--- config.mk ---
export PLATFORM = asap7
export DESIGN_NAME = gaplus_starfield
export DESIGN_NICKNAME = d
export VERILOG_FILES = /design/src/rtl/gaplus_starfield.sv
export SDC_FILE = /design/constraint.sdc
export NUM_CORES = 1
export LEC_CHECK = 0
export BUFFER_PORTS_ARGS = -buffer_cell BUFx2_ASAP7_75t_R
export CAP_MARGIN = 0
export CORE_UTILIZATION = 40
export CORNER = BC
export DETAILED_ROUTE_END_ITERATION = 8
export GPL_TIMING_DRIVEN = 1
export SLEW_MARGIN = 10
export SYNTH_ARGS = -nofsm -noshare
export SYNTH_HDL_FRONTEND = slang
export SYNTH_SLANG_ARGS = --single-unit
--- constraint.sdc ---
# times in ps, capacitances in fF
create_clock -name CLK -period 610 [get_ports CLK]
set_input_delay 61 -clock CLK [delete_from_list [all_inputs] [get_ports CLK]]
set_output_delay 61 -clock CLK [all_outputs]
set_load 10 [all_outputs]
--- src/rtl/gaplus_starfield.sv ---
`default_nettype none
// +--------------------------------------------------------------------------+
// | Module   : gaplus_starfield                                              |
// | Brief    : Gaplus starfield - CPU control registers, three scrolling    |
// |            hashed star layers and a two-stage pixel pipeline.            |
// | Revision : 1.0 - initial release                                         |
// +--------------------------------------------------------------------------+
module gaplus_starfield #(
    parameter int SCRL_W    = 13,
    parameter int DENS_BITS = 6
) (
    input  logic       CLK,
    input  logic       RESET,
    input  logic       PCLK_EN,
    input  logic [8:0] HPOS,
    input  logic [8:0] VPOS,
    input  logic       HBLK,
    input  logic       VBLK,
    input  logic [1:0] CPU_AD,
    input  logic [7:0] CPU_DT,
    input  logic       CPU_WE,
    output logic [5:0] STAR_COL,
    output logic       STAR_EN
);

    localparam int          C_LAYERS   = 3;
    localparam logic [15:0] C_HASH_MUL = 16'd40503;

    logic                cpu_we_q;
    logic                vblk_q;
    logic [7:0]          ctrl_q [4];
    logic [7:0]          vpos_q;
    logic                blank_q;
    logic                en_q;
    logic [5:0]          star_col_q;
    logic [5:0]          star_col_d;
    logic                star_en_q;
    logic                star_en_d;

    logic                w_wr;
    logic                w_tick;
    logic [C_LAYERS-1:0] w_hit;
    logic [5:0]          w_col [C_LAYERS];

    // Rising-edge detection keeps a held strobe or a long VBLK to one event.
    assign w_wr   = CPU_WE & ~cpu_we_q;
    assign w_tick = VBLK & ~vblk_q;

    always_ff @(posedge CLK) begin
        if (RESET) begin
            cpu_we_q <= 1'b0;
            vblk_q   <= 1'b0;
            for (int i = 0; i < 4; i++) begin
                ctrl_q[i] <= 8'h00;
            end
        end else begin
            cpu_we_q <= CPU_WE;
            vblk_q   <= VBLK;
            if (w_wr) begin
                ctrl_q[CPU_AD] <= CPU_DT;
            end
        end
    end

    generate
        for (genvar n = 0; n < C_LAYERS; n++) begin : g_layer
            localparam logic [15:0] C_SALT = 16'(n * 32'h3C5A);

            logic [SCRL_W-1:0] scrl_q;
            logic [8:0]        x_q;
            logic [SCRL_W-1:0] w_speed;
            logic [15:0]       w_hash;
            logic              unused_hash;

            assign w_speed = {{(SCRL_W-8){ctrl_q[n+1][7]}}, ctrl_q[n+1]};

            // The tick reads ctrl_q before any same-edge write lands.
            always_ff @(posedge CLK) begin
                if (RESET) begin
                    scrl_q <= '0;
                    x_q    <= '0;
                end else begin
                    if (w_tick) begin
                        scrl_q <= scrl_q + w_speed;
                    end
                    if (PCLK_EN) begin
                        x_q <= HPOS + scrl_q[SCRL_W-1 -: 9];
                    end
                end
            end

            assign w_hash      = ({7'd0, x_q} * C_HASH_MUL) ^ {vpos_q, vpos_q} ^ C_SALT;
            assign w_hit[n]    = (w_hash[15 -: DENS_BITS] == '0);
            assign w_col[n]    = (w_hash[5:0] == 6'd0) ? 6'h3F : w_hash[5:0];
            assign unused_hash = ^w_hash;
        end
    endgenerate

    // Walk from the back layer forward so layer 0 is written last and wins.
    always_comb begin
        star_en_d  = 1'b0;
        star_col_d = 6'd0;
        if (en_q && !blank_q) begin
            for (int i = C_LAYERS - 1; i >= 0; i--) begin
                if (w_hit[i]) begin
                    star_en_d  = 1'b1;
                    star_col_d = w_col[i];
                end
            end
        end
    end

    always_ff @(posedge CLK) begin
        if (RESET) begin
            vpos_q     <= 8'd0;
            blank_q    <= 1'b0;
            en_q       <= 1'b0;
            star_col_q <= 6'd0;
            star_en_q  <= 1'b0;
        end else if (PCLK_EN) begin
            vpos_q     <= VPOS[7:0];
            blank_q    <= HBLK | VBLK;
            en_q       <= ctrl_q[0][0];
            star_col_q <= star_col_d;
            star_en_q  <= star_en_d;
        end
    end

    assign STAR_COL = star_col_q;
    assign STAR_EN  = star_en_q;

    logic unused_in;
    assign unused_in = ^{VPOS[8], ctrl_q[0][7:1]};

endmodule
`default_nettype wire

* Word level (Yosys, flattened, before mapping)
Memory sizes are Yosys's and may differ from the RTL's. A register that Yosys moved wholly into a read port is not among the register bits.
Index checks and enable logic that the tools add are counted.
** Cells by class
- Multiplexer cells :: 19
- Bitwise gates (word level) :: 10
- Reductions and logical operators :: 9
- $mul :: 3
- Add/subtract/negate cells :: 6
** Operator list (count)
- $mul 9x16->16 const B :: 3
- $xor 16x16->16 :: 3
- $mux 6 :: 7
- $add 13x13->13 :: 3
- $logic_not 6->1 :: 6
- $add 9x9->9 :: 3
- $not 8->8 :: 2
- $mux 1 :: 10
- $mux 8 :: 1
- $reduce_or 8->1 :: 1
- $and 1x1->1 :: 2
- $mux 2 :: 1
- $not 1->1 :: 2
- $logic_and 1x1->1 :: 1
- $logic_not 1->1 :: 1
- $or 1x1->1 :: 1
** Storage, ports and cells
- Input port bits :: 34
- Memories :: 1
- Logic and storage cells :: 60
- Memory bits (writable) :: 32
- Register bits :: 84
** Memory list
- ctrl_q :: words 4, bits a word 8, rd ports 4, clocked after Yosys merged registers in 1, write ports 4, RTL line 31 : logic [7:0] ctrl_q [4];

* Longest topological paths before layout
Gate-level depths: netlist of run 1.
- Depth in word-level cells :: 9
- Mapped depth :: 20
- Gate-level depth less buffers :: 19

* Least setup slack after synthesis of run 1
OpenSTA, ideal clock, no wires.
- Kind :: flip-flop to flip-flop
- Start :: register g_layer[1].x_q[3]
- End :: register star_col_q[4] (netlist: STAR_COL[4])
- Clock period less this slack :: 532.4 ps
- Path slack :: 77.6 ps
- Library setup time :: 10.2 ps
- Data required time :: 599.8 ps
- Stages on the path, launching flop included :: 18
- Arrival :: 522.1 ps
- Path through :: DFFHQNx1 > BUFx2 > XNOR2x2 > INVx1 > XNOR2x2 > FAx1 > FAx1 > XNOR2x2 > XNOR2x2 > INVx1 > NAND2x1 > AO221x1 > OA211x2 > OR3x1 > OR4x2 > OR3x1 > AO21x1 > AO33x2
** Between the ends
- Word-level cells in the longest chain between the ends :: 8
- Elaborated cells between the ends (all ways) :: 9
** RTL lines
- start, declared :: RTL line 70 : logic [8:0] x_q;
- start signal, assigned :: RTL line 87 : x_q <= HPOS + scrl_q[SCRL_W-1 -: 9];
- $mul 9x16->16 * :: RTL line 92 : assign w_hash = ({7'd0, x_q} * C_HASH_MUL) ^ {vpos_q, vpos_q} ^ C_SALT;
- $xor 16x16->16 * :: RTL line 92
- $not 8->8 (no line)
- $logic_not 6->1 :: RTL line 94 : assign w_col[n] = (w_hash[5:0] == 6'd0) ? 6'h3F : w_hash[5:0];
- $mux 6 :: RTL line 94
- $mux 6 * (2 in a row) :: RTL line 105 : if (w_hit[i]) begin
- $mux 6 * :: RTL line 103 : if (en_q && !blank_q) begin
- end signal, assigned :: RTL line 124 : star_col_q <= star_col_d;
- end, declared :: RTL line 35 : logic [5:0] star_col_q;
Mark *: on every way between the ends. The rest lies on a longest branch, timed or not.
A chain may end at the register's enable or synchronous reset.

* Worst setup path in the final report of run 1
- Start :: register g_layer[1].x_q[4]
- End :: register star_col_q[4] (netlist: STAR_COL[4])
Same word-level chain as after synthesis.

==> results of run 1 <==
kinds of logic (layout without fill, tap and decap cells):
logic type | Yosys count | count (layout) | synth area share [%]
AND/OR/NAND/NOR | 353 | 353 | 19.65
AO/OA/AOI/OAI | 273 | 273 | 19.11
buffers and inverters | 267 | 268 | 8.516
XOR/XNOR | 194 | 194 | 18.87
adder cells (fa/ha/maj) | 128 | 128 | 14.45
flip-flops | 110 | 110 | 19.42
layout by cell type, fill, tap and decap left out, types with 48 or more instances in the layout:
master    synthesis  final
INVx1           199    198
XNOR2x2         148    148
DFFHQNx1        110    110
FAx1             97     97
NAND2x1          75     74
AO21x1           63     63
AND2x2           57     57
OA211x2          53     53
OR3x1            52     52
OA21x2           49     49
AND3x1           48     48
worst max-delay path by stage:
stage | from | endpoint | slack (ps) | cells past startpoint
floorplan | g_layer[1].x_q[3] | STAR_COL[4] | 78 | 17
global placement | g_layer[1].x_q[4] | STAR_COL[4] | 51 | 16
detailed placement | g_layer[1].x_q[4] | STAR_COL[4] | 46 | 16
CTS | g_layer[1].x_q[4] | STAR_COL[4] | 49 | 16
global route | g_layer[1].x_q[8] | STAR_COL[4] | 29 | 15
finish | g_layer[1].x_q[4] | STAR_COL[4] | 52 | 16
worst max-delay path, stage by stage (launching register included):
cell and delay (ps):
DFFHQNx1 70, XNOR2x2 34, INVx1 16, XNOR2x2 30, FAx1 52, FAx1 88
XNOR2x2 34, XNOR2x2 24, INVx1 15, NAND2x1 8, AO221x1 21, OA211x2 30
OR3x1 22, OR4x2 41, OR3x1 24, AO21x1 16, AO33x2 29
stage by stage:
step                hold slack [ps]  std cells  utilization, %  instance area [sq um]  setup slack [ps]
floorplan                     45.09       1325               -                  165.2             77.64
finish                        18.13       1474           42.33                  171.3             52.39
detailed placement            46.47       1458           41.60                  168.3             45.83
global route                  13.20       1474           42.33                  171.3             29.48
CTS                           14.34       1474           42.33                  171.3             49.49
global placement              45.88       1458           41.60                  168.3             50.52
area by class of cell:
| cell class | instances | area (sq um) | area share (%) |
|---|---|---|---|
| multi-input cells | 948 | 119.1 | 69.56 |
| flip-flops and latches | 110 | 32.08 | 18.73 |
| inverters | 199 | 8.719 | 5.091 |
| well taps | 148 | 4.316 | 2.520 |
| repair buffers | 53 | 4.068 | 2.375 |
| clock inverters | 7 | 2.041 | 1.192 |
| clock buffers | 9 | 0.9185 | 0.5364 |
report_power, final:
| part | internal (mW) | switching, mW | leakage (nW) |
|---|---|---|---|
| registers | 0.292 | 0.0272 | 17.9 |
| clock network | 0.0532 | 0.124 | 1.67 |
| logic | 0.615 | 0.570 | 100 |
| total | 0.960 | 0.722 | 120 |
layer usage:
| layer | GRT usage, % | vias to the layer above | wire, um | part of all wire, % |
|---|---|---|---|---|
| M7 | 0 | - | 0 | 0 |
| M2 | 18.82 | 6153 | 1303 | 42 |
| M6 | 0 | 0 | 0 | 0 |
| M1 | - | 4163 | - | - |
| M5 | 1.066 | 0 | 31 | 1.0 |
| M4 | 1.583 | 36 | 199 | 6.5 |
| M3 | 15.57 | 437 | 1548 | 50 |
flip-flops by register name (all words and copies together) (netlist names):
signal / flops
STAR_COL: 6
vblk_q: 1
vpos_q: 8
STAR_EN: 1
g_layer.x_q: 27
ctrl_q: 25
g_layer.scrl_q: 39
en_q: 1
blank_q: 1
cpu_we_q: 1
==> out/metrics.cfg, run 1 <==
[timing]
max_freq_mhz = 1793
tightest_slew_ps = 263.5
final.setup.tns_ps = 0
fin_crit_sh_pct = 91.41
slew_headroom_pct = 17.64
hold_viol_final = 0
fin_crit_ps = 557.6
drv_slew = 0
rsz0062_at_grt = no
fin_skew_ps = 6.529
setup_viol = 0

[grt]
grt_pass1_vias = 10060
gr-total-overflow = 0
grt_max_degree = 68
grt_util_all_layers_pct = 7.650
grt_first_pass_wirelength_um = 5019

[clocking]
numClockSinks = 110
cts_tree = done
clk_path_buf_depth = 2
root_buffer = BUFx4
clk_pin_slew_worst_paths_ps = 31
htreeDepth = 3
hold_buffers = 0
numCtsBuffers = 9
cts_resized = 0
clkLatencyLatePin_ps = 56
postCtsSetupRepairBufs = 0

[synth]
ys.flop_type = DFFHQNx1
synthArstFlopShare_pct = 0
synthCells = 1325
yosys.cell_count.top_type = INVx1
ys_types = 45
syn_avg_cell_area_sq_um = 0.1247
synthTopCellsByCount = INVx1, XNOR2x2, DFFHQNx1
yosys-top-cells-area = DFFHQNx1, XNOR2x2, FAx1
ys_warn_count = 1
synth_top_area_share_pct = 19.42
ys_seq_area_share_pct = 19.42
syn_nets = 1456
ys_seq_elements = 110
netlist_area_sq_um = 165.2
synth_top_area_cell = DFFHQNx1

[floorplanning]
dieWidth_um = 22.32
die_y_um = 22.32
ios = 41
dieArea_sq_um = 498.3
row_count = 74
fp.coreArea_sq_um = 404.6
initial_core_util_pct = 40.83

[placed_design]
hpwl_um = 2468
port_buffers = 39
gp_congestion = 0.5715

[final_layout]
fin_nets = 1452
final_layout_size_suffix_gt1_share_pct = 38.08
n_antenna_cell = 0
fillers = 2035
area_growth_pct = 3.663

[setup_path]
setup.worst_path.start_class = flip-flop
rrSetupSlack_ps = 52
required_ps = 663
end_kind = flip-flop
cp_max_fo = 8
crit_type = reg -> reg
reg2regPathDepth = 16
worst_r2r_endpoint = STAR_COL[4]
cp.arrival_ps = 611
rr_startpoint = g_layer[1].x_q[4]

[route]
num_vias = 10790
finalWirelength_um = 3083
viasPerCell = 7.320
routedWlPerCell_um = 2.092
first_iter_violations = 258
ant_nets = 0
dr.pass1.iters = 6
drc = 0

[hold_path]
holdPathEnd = vblk_q
hold_depth = 2
hold_path.class = in -> reg
holdCritStartpoint = VBLK

[run_status]
outcome = completed

[pwr]
p_total_mw = 1.682
power.density_cell_area_nw_per_um2 = 9819
p_leak_nw = 119.6
peakVddDrop_mv = 2.544

[flow_run]
max_cap_viol_count = 0

(Power assumes the default switching activity.)
==> run 2: changes to the inputs <==
--- a/config.mk
+++ b/config.mk
@@ -7,11 +7,13 @@
 export LEC_CHECK = 0
 export BUFFER_PORTS_ARGS = -buffer_cell BUFx2_ASAP7_75t_R
 export CAP_MARGIN = 0
-export CORE_UTILIZATION = 40
+export CORE_UTILIZATION = 60
 export CORNER = BC
 export DETAILED_ROUTE_END_ITERATION = 8
 export GPL_TIMING_DRIVEN = 1
+export PLACE_DENSITY = 0.8
 export SLEW_MARGIN = 10
 export SYNTH_ARGS = -nofsm -noshare
 export SYNTH_HDL_FRONTEND = slang
 export SYNTH_SLANG_ARGS = --single-unit
+export TNS_END_PERCENT = 1
==> out/metrics.cfg, run 2 (same netlist as run 1, synthesis figures left out) <==
[run_status]
outcome = completed

[setup_path]
path_buf_inv = 2  ; unchanged
setup.worst_path.start_class = flip-flop
cp.arrival_ps = 611  ; about the same
cp_num_cells = 16  ; unchanged
path_cells = XNOR2x2 > INVx1 > XNOR2x2 > FAx1 > FAx1 > XNOR2x2 > XNOR2x2 > INVx1 > NAND2x1 > AO221x1 > OA211x2 > OR3x1 > OR4x2 > OR3x1 > AO21x1 > AO33x2
crit_family = adder cells
crit_type = reg -> reg
reg2regPathDepth = 16  ; unchanged
cp_common_cell = XNOR2x2
required_ps = 662  ; -2 ps
max_stage_delay_ps = 86  ; -2 ps
end_kind = flip-flop
slowest_stage = FAx1
cp_max_fo = 12  ; +4

[timing]
max_freq_mhz = 1788  ; -0.32%
fin_crit_ps = 559.4  ; +1.781 ps
final.setup.tns_ps = 0  ; unchanged
slew_headroom_pct = 20.63  ; +3.0 points
rsz0062_at_grt = no
tightest_slew_ps = 254.0  ; -9.548 ps
fin_crit_sh_pct = 91.70  ; +0.29 points
drv_slew = 0  ; unchanged
hold_viol_final = 0  ; unchanged
fin_skew_ps = 6.623  ; +0.09421 ps
setup_viol = 0  ; unchanged

[final_layout]
fin_nets = 1448  ; -0.28%
stdcell_count = 1444  ; -2.0%
area_growth_pct = 2.683
regMostFlops = g_layer.scrl_q
n_antenna_cell = 0  ; unchanged
final_util_pct = 62.33  ; +20 points
stdcell_area_sq_um = 169.6  ; -0.95%
reg_top3 = g_layer.scrl_q: 39 flops, g_layer.x_q: 27 flops, ctrl_q: 25 flops
final_layout_size_suffix_gt1_share_pct = 37.90  ; -0.19 points
layout_commonest_cell = INVx1
fillers = 1368  ; -33%
mostFrequentLayoutCells = INVx1, XNOR2x2, DFFHQNx1
largest_register_ffs = 39  ; unchanged

[route]
dr.pass1.iters = 4  ; -2
top_layer = M5
ant_nets = 0  ; unchanged
finalWirelength_um = 2871  ; -6.9%
m3_length_um = 1526  ; -1.4%
viasPerCell = 7.484  ; +2.2%
first_iter_violations = 345  ; +34%
routed-wl-m4_um = 246  ; +24%
wirelength_m2_um = 1046  ; -20%
num_vias = 10810  ; +0.17%
routedWlPerCell_um = 1.988  ; -4.9%
drc = 0  ; unchanged

[placed_design]
place_inst = 1428  ; -2.1%
port_buffers = 39  ; unchanged
place_area_sq_um = 167.2  ; -0.66%
hpwl_um = 2319  ; -6.0%
gp_congestion = 0.5972  ; +4.5%

[floorplanning]
die_y_um = 18.59  ; -17%
row_count = 61  ; -18%
dieArea_sq_um = 345.7  ; -31%
ios = 41  ; unchanged
initial_core_util_pct = 60.70  ; +20 points
dieWidth_um = 18.59  ; -17%
fp.coreArea_sq_um = 272.2  ; -33%

[hold_path]
hold_depth = 2  ; unchanged
hold_path.class = in -> reg

[grt]
grt_first_pass_wirelength_um = 4653  ; -7.3%
grt_pass1_vias = 9781  ; -2.8%
grt_util_all_layers_pct = 10.22  ; +2.6 points
gr-total-overflow = 0  ; unchanged
grt_max_degree = 68  ; unchanged

[clocking]
cts_resized = 0  ; unchanged
clk_path_buf_depth = 2  ; unchanged
clk_pin_slew_worst_paths_ps = 29  ; -2 ps
hold_buffers = 0  ; unchanged
numCtsBuffers = 9  ; unchanged
cts_tree = done
htreeDepth = 3  ; unchanged
clkLatencyLatePin_ps = 54  ; -2 ps
numClockSinks = 110  ; unchanged
root_buffer = BUFx4
postCtsSetupRepairBufs = 0  ; unchanged

[pwr]
power.density_cell_area_nw_per_um2 = 9803  ; -0.16%
p_leak_nw = 119.2  ; -0.38%
peakVddDrop_mv = 6.213  ; +140%

[flow_run]
max_cap_viol_count = 0  ; unchanged

## run 2: routing by layer
layer	track usage [%]	vias to the layer above
M1	-	4153
M2	23.74	6050
M3	22.30	564
M4	1.478	40
M5	1.916	0
M6	0	0
M7	0	-
## run 2: worst reg2reg max path, delay by kind of cell, from the launching register on
family          cells  stage delay (ps)
fa+ha+maj           2              137
xor+xnor            4              127
flops               1               75
compound gates      4               95
buf+inv             2               31
simple gates        4               96
## run 2: worst paths after layout
path,startpoint,end,slack (ps)
setup reg to reg,g_layer[1].x_q[3],STAR_COL[4],51
hold reg to reg,ctrl_q[0][0],ctrl_q[0][0],48
setup / recovery,g_layer[1].x_q[3],STAR_COL[4],51
hold / removal,VBLK,vblk_q,21
## run 2: where the power goes
part           internal [mW]  total, mW  switching (mW)
Sequential             0.292      0.320          0.0280
Combinational          0.612       1.18           0.566
Clock                 0.0507      0.165           0.114
Total                  0.955       1.66           0.708
## run 2: metrics by stage
step	worst slack (ps)	hold WS [ps]	power [mW]
2_1_floorplan	77.64	45.09	1.423
3_3_place_gp	49.25	46.05	1.493
3_5_place_dp	45.21	46.59	1.506
4_1_cts	50.65	19.47	1.665
5_1_grt	32.41	18.19	1.719
6_report	50.61	20.75	1.663
## run 2: final cells by class
class | count | area, sq um | area share [%]
clock buffer | 9 | 0.9185 | 0.5415
clock inverter | 7 | 1.531 | 0.9025
inverter | 199 | 8.719 | 5.140
multi-input combinational | 948 | 119.1 | 70.22
sequential | 110 | 32.08 | 18.91
tap | 122 | 3.558 | 2.097
timing repair buffer | 49 | 3.718 | 2.192
==> run 3: changes to the inputs <==
--- a/config.mk
+++ b/config.mk
@@ -11,7 +11,7 @@
 export CORNER = BC
 export DETAILED_ROUTE_END_ITERATION = 8
 export GPL_TIMING_DRIVEN = 1
-export PLACE_DENSITY = 0.8
+export PLACE_DENSITY_LB_ADDON = 0.05
 export SLEW_MARGIN = 10
 export SYNTH_ARGS = -nofsm -noshare
 export SYNTH_HDL_FRONTEND = slang
==> out/metrics.cfg, run 3 (same netlist as run 1, synthesis figures left out) <==
[final_layout]
reg_top3 = g_layer.scrl_q: 39 flops, g_layer.x_q: 27 flops, ctrl_q: 25 flops
area_growth_pct = 3.080
mostFrequentLayoutCells = INVx1, XNOR2x2, DFFHQNx1
n_antenna_cell = 0  ; unchanged
multi_input_area_sq_um = 119.1  ; unchanged
fin_nets = 1452  ; +0.28%
fillers = 1537  ; +12%
seqCellArea_sq_um = 32.08  ; unchanged
largest_register_ffs = 39  ; unchanged
final_util_pct = 62.57  ; +0.24 points
layout_commonest_cell = INVx1
final_layout_size_suffix_gt1_share_pct = 38.08  ; +0.19 points
regMostFlops = g_layer.scrl_q

[route]
routed-wl-m4_um = 192  ; -22%
dr.pass1.iters = 4  ; unchanged
finalWirelength_um = 2893  ; +0.77%
ant_nets = 0  ; unchanged
wirelength_m2_um = 1147  ; +9.7%
routedWlPerCell_um = 1.998  ; +0.49%
first_iter_violations = 320  ; -7.2%
m3_length_um = 1496  ; -2.0%
viasPerCell = 7.503  ; +0.26%
drc = 0  ; unchanged
num_vias = 10870  ; +0.54%

[clocking]
numClockSinks = 110  ; unchanged
clkLatencyLatePin_ps = 56  ; +2 ps
hold_buffers = 0  ; unchanged
cts_tree = done
root_buffer = BUFx4
numCtsBuffers = 9  ; unchanged
postCtsSetupRepairBufs = 0  ; unchanged
cts_resized = 0  ; unchanged
htreeDepth = 3  ; unchanged
clk_pin_slew_worst_paths_ps = 30  ; about the same
clk_path_buf_depth = 2  ; unchanged

[setup_path]
worst_r2r_endpoint = STAR_COL[4]
rr_startpoint = g_layer[1].x_q[3]
cp.arrival_ps = 615  ; +4 ps
end_kind = flip-flop
cp_max_fo = 12  ; unchanged
crit_type = reg -> reg
reg2regPathDepth = 16  ; unchanged
rrSetupSlack_ps = 51  ; about the same
setup.worst_path.start_class = flip-flop
required_ps = 666  ; +4 ps

[timing]
final.setup.tns_ps = 0  ; unchanged
worst_slack_ps = 51.28  ; +0.6624 ps
drv_slew = 0  ; unchanged
tightest_slew_ps = 257.3  ; +3.267 ps
fin_crit_ps = 558.7  ; -0.6624 ps
max_freq_mhz = 1790  ; +0.12%
fin_skew_ps = 7.722  ; +1.098 ps
setup_viol = 0  ; unchanged
slew_headroom_pct = 19.61  ; -1.0 points
hold_viol_final = 0  ; unchanged
whs_ps = 20.04  ; -0.7115 ps
rsz0062_at_grt = no
fin_crit_sh_pct = 91.59  ; -0.11 points

[grt]
grt_first_pass_wirelength_um = 4794  ; +3.0%
grt_pass1_vias = 9922  ; +1.4%
grt_max_degree = 70  ; +2.9%
gr-total-overflow = 0  ; unchanged
grt_util_all_layers_pct = 10.51  ; +0.30 points

[floorplanning]
initial_core_util_pct = 60.70  ; unchanged
die_y_um = 18.59  ; unchanged
dieArea_sq_um = 345.7  ; unchanged
fp.coreArea_sq_um = 272.2  ; unchanged
ios = 41  ; unchanged
dieWidth_um = 18.59  ; unchanged
row_count = 61  ; unchanged

[pwr]
peakVddDrop_mv = 6.307  ; +1.5%
p_total_mw = 1.669  ; +0.36%
p_leak_nw = 119.6  ; +0.39%
power.density_cell_area_nw_per_um2 = 9801  ; about the same

[flow_run]
max_cap_viol_count = 0  ; unchanged

[hold_path]
holdPathEnd = vblk_q
hold_path.class = in -> reg
holdCritStartpoint = VBLK
hold_depth = 2  ; unchanged

[placed_design]
hpwl_um = 2334  ; +0.64%
pre_cts_ws_ps = 41.32  ; -3.883 ps
port_buffers = 39  ; unchanged
gp_congestion = 0.5944  ; -0.47%

[run_status]
outcome = completed

## run 3: cell types whose count changed in the layout (fill, tap and decap cells not counted)
cell	change
INVx6	+1
BUFx3	+4
CKINVDCx5p33	-1
INVx5	-1
CKINVDCx9p33	+1
CKINVDCx10	+1
INVx8	-1
## run 3: layer usage
metal | up-vias | share of wire, % | global-route usage (%)
M6 | 0 | 0.10 | 0
M4 | 47 | 6.6 | 1.648
M1 | 4164 | - | -
M2 | 6234 | 40 | 25.87
M3 | 418 | 52 | 21.85
M5 | 2 | 1.8 | 1.739
M7 | - | 0 | 0
## run 3: per-stage QoR
stage | instances | instance area (sq um)
floorplan | 1325 | 165.2
global placement | 1432 | 167.5
detailed placement | 1432 | 167.5
CTS | 1448 | 170.3
global route | 1448 | 170.3
finish | 1448 | 170.3
## run 3: cell type report
| cell class | instances | share of cell area (%) |
|---|---|---|
| multi-input combinational | 948 | 69.95 |
| inverter | 199 | 5.120 |
| timing repair buffer | 53 | 2.389 |
| sequential | 110 | 18.84 |
| tap | 122 | 2.089 |
| clock inverter | 7 | 1.079 |
| clock buffer | 9 | 0.5394 |
## run 3: how the worst max path moves through the flow
stage,start,end,slack (ps)
floorplan,g_layer[1].x_q[3],STAR_COL[4],78
global placement,g_layer[1].x_q[3],STAR_COL[4],46
detailed placement,g_layer[1].x_q[3],STAR_COL[4],41
CTS,g_layer[1].x_q[3],STAR_COL[4],48
global route,g_layer[0].x_q[5],STAR_COL[4],31
finish,g_layer[1].x_q[3],STAR_COL[4],51
## run 3: worst max-delay path, stage by stage (launching register included)
cell and delay [ps]:
DFFHQNx1 77, XNOR2x2 37, INVx1 17, XNOR2x2 30, FAx1 51, FAx1 85, XNOR2x2 33, XNOR2x2 24
INVx1 15, NAND2x1 8, AO221x1 22, OA211x2 30, OR3x1 23, OR4x2 40, OR3x1 23, AO21x1 15
AO33x2 29
## run 3: power breakdown
part           total [mW]  leakage, nW  internal (mW)  switching, mW
combinational        1.17          100          0.612          0.562
clock               0.175         1.66         0.0533          0.121
sequential          0.320         17.9          0.292         0.0280
total                1.67          120          0.957          0.712
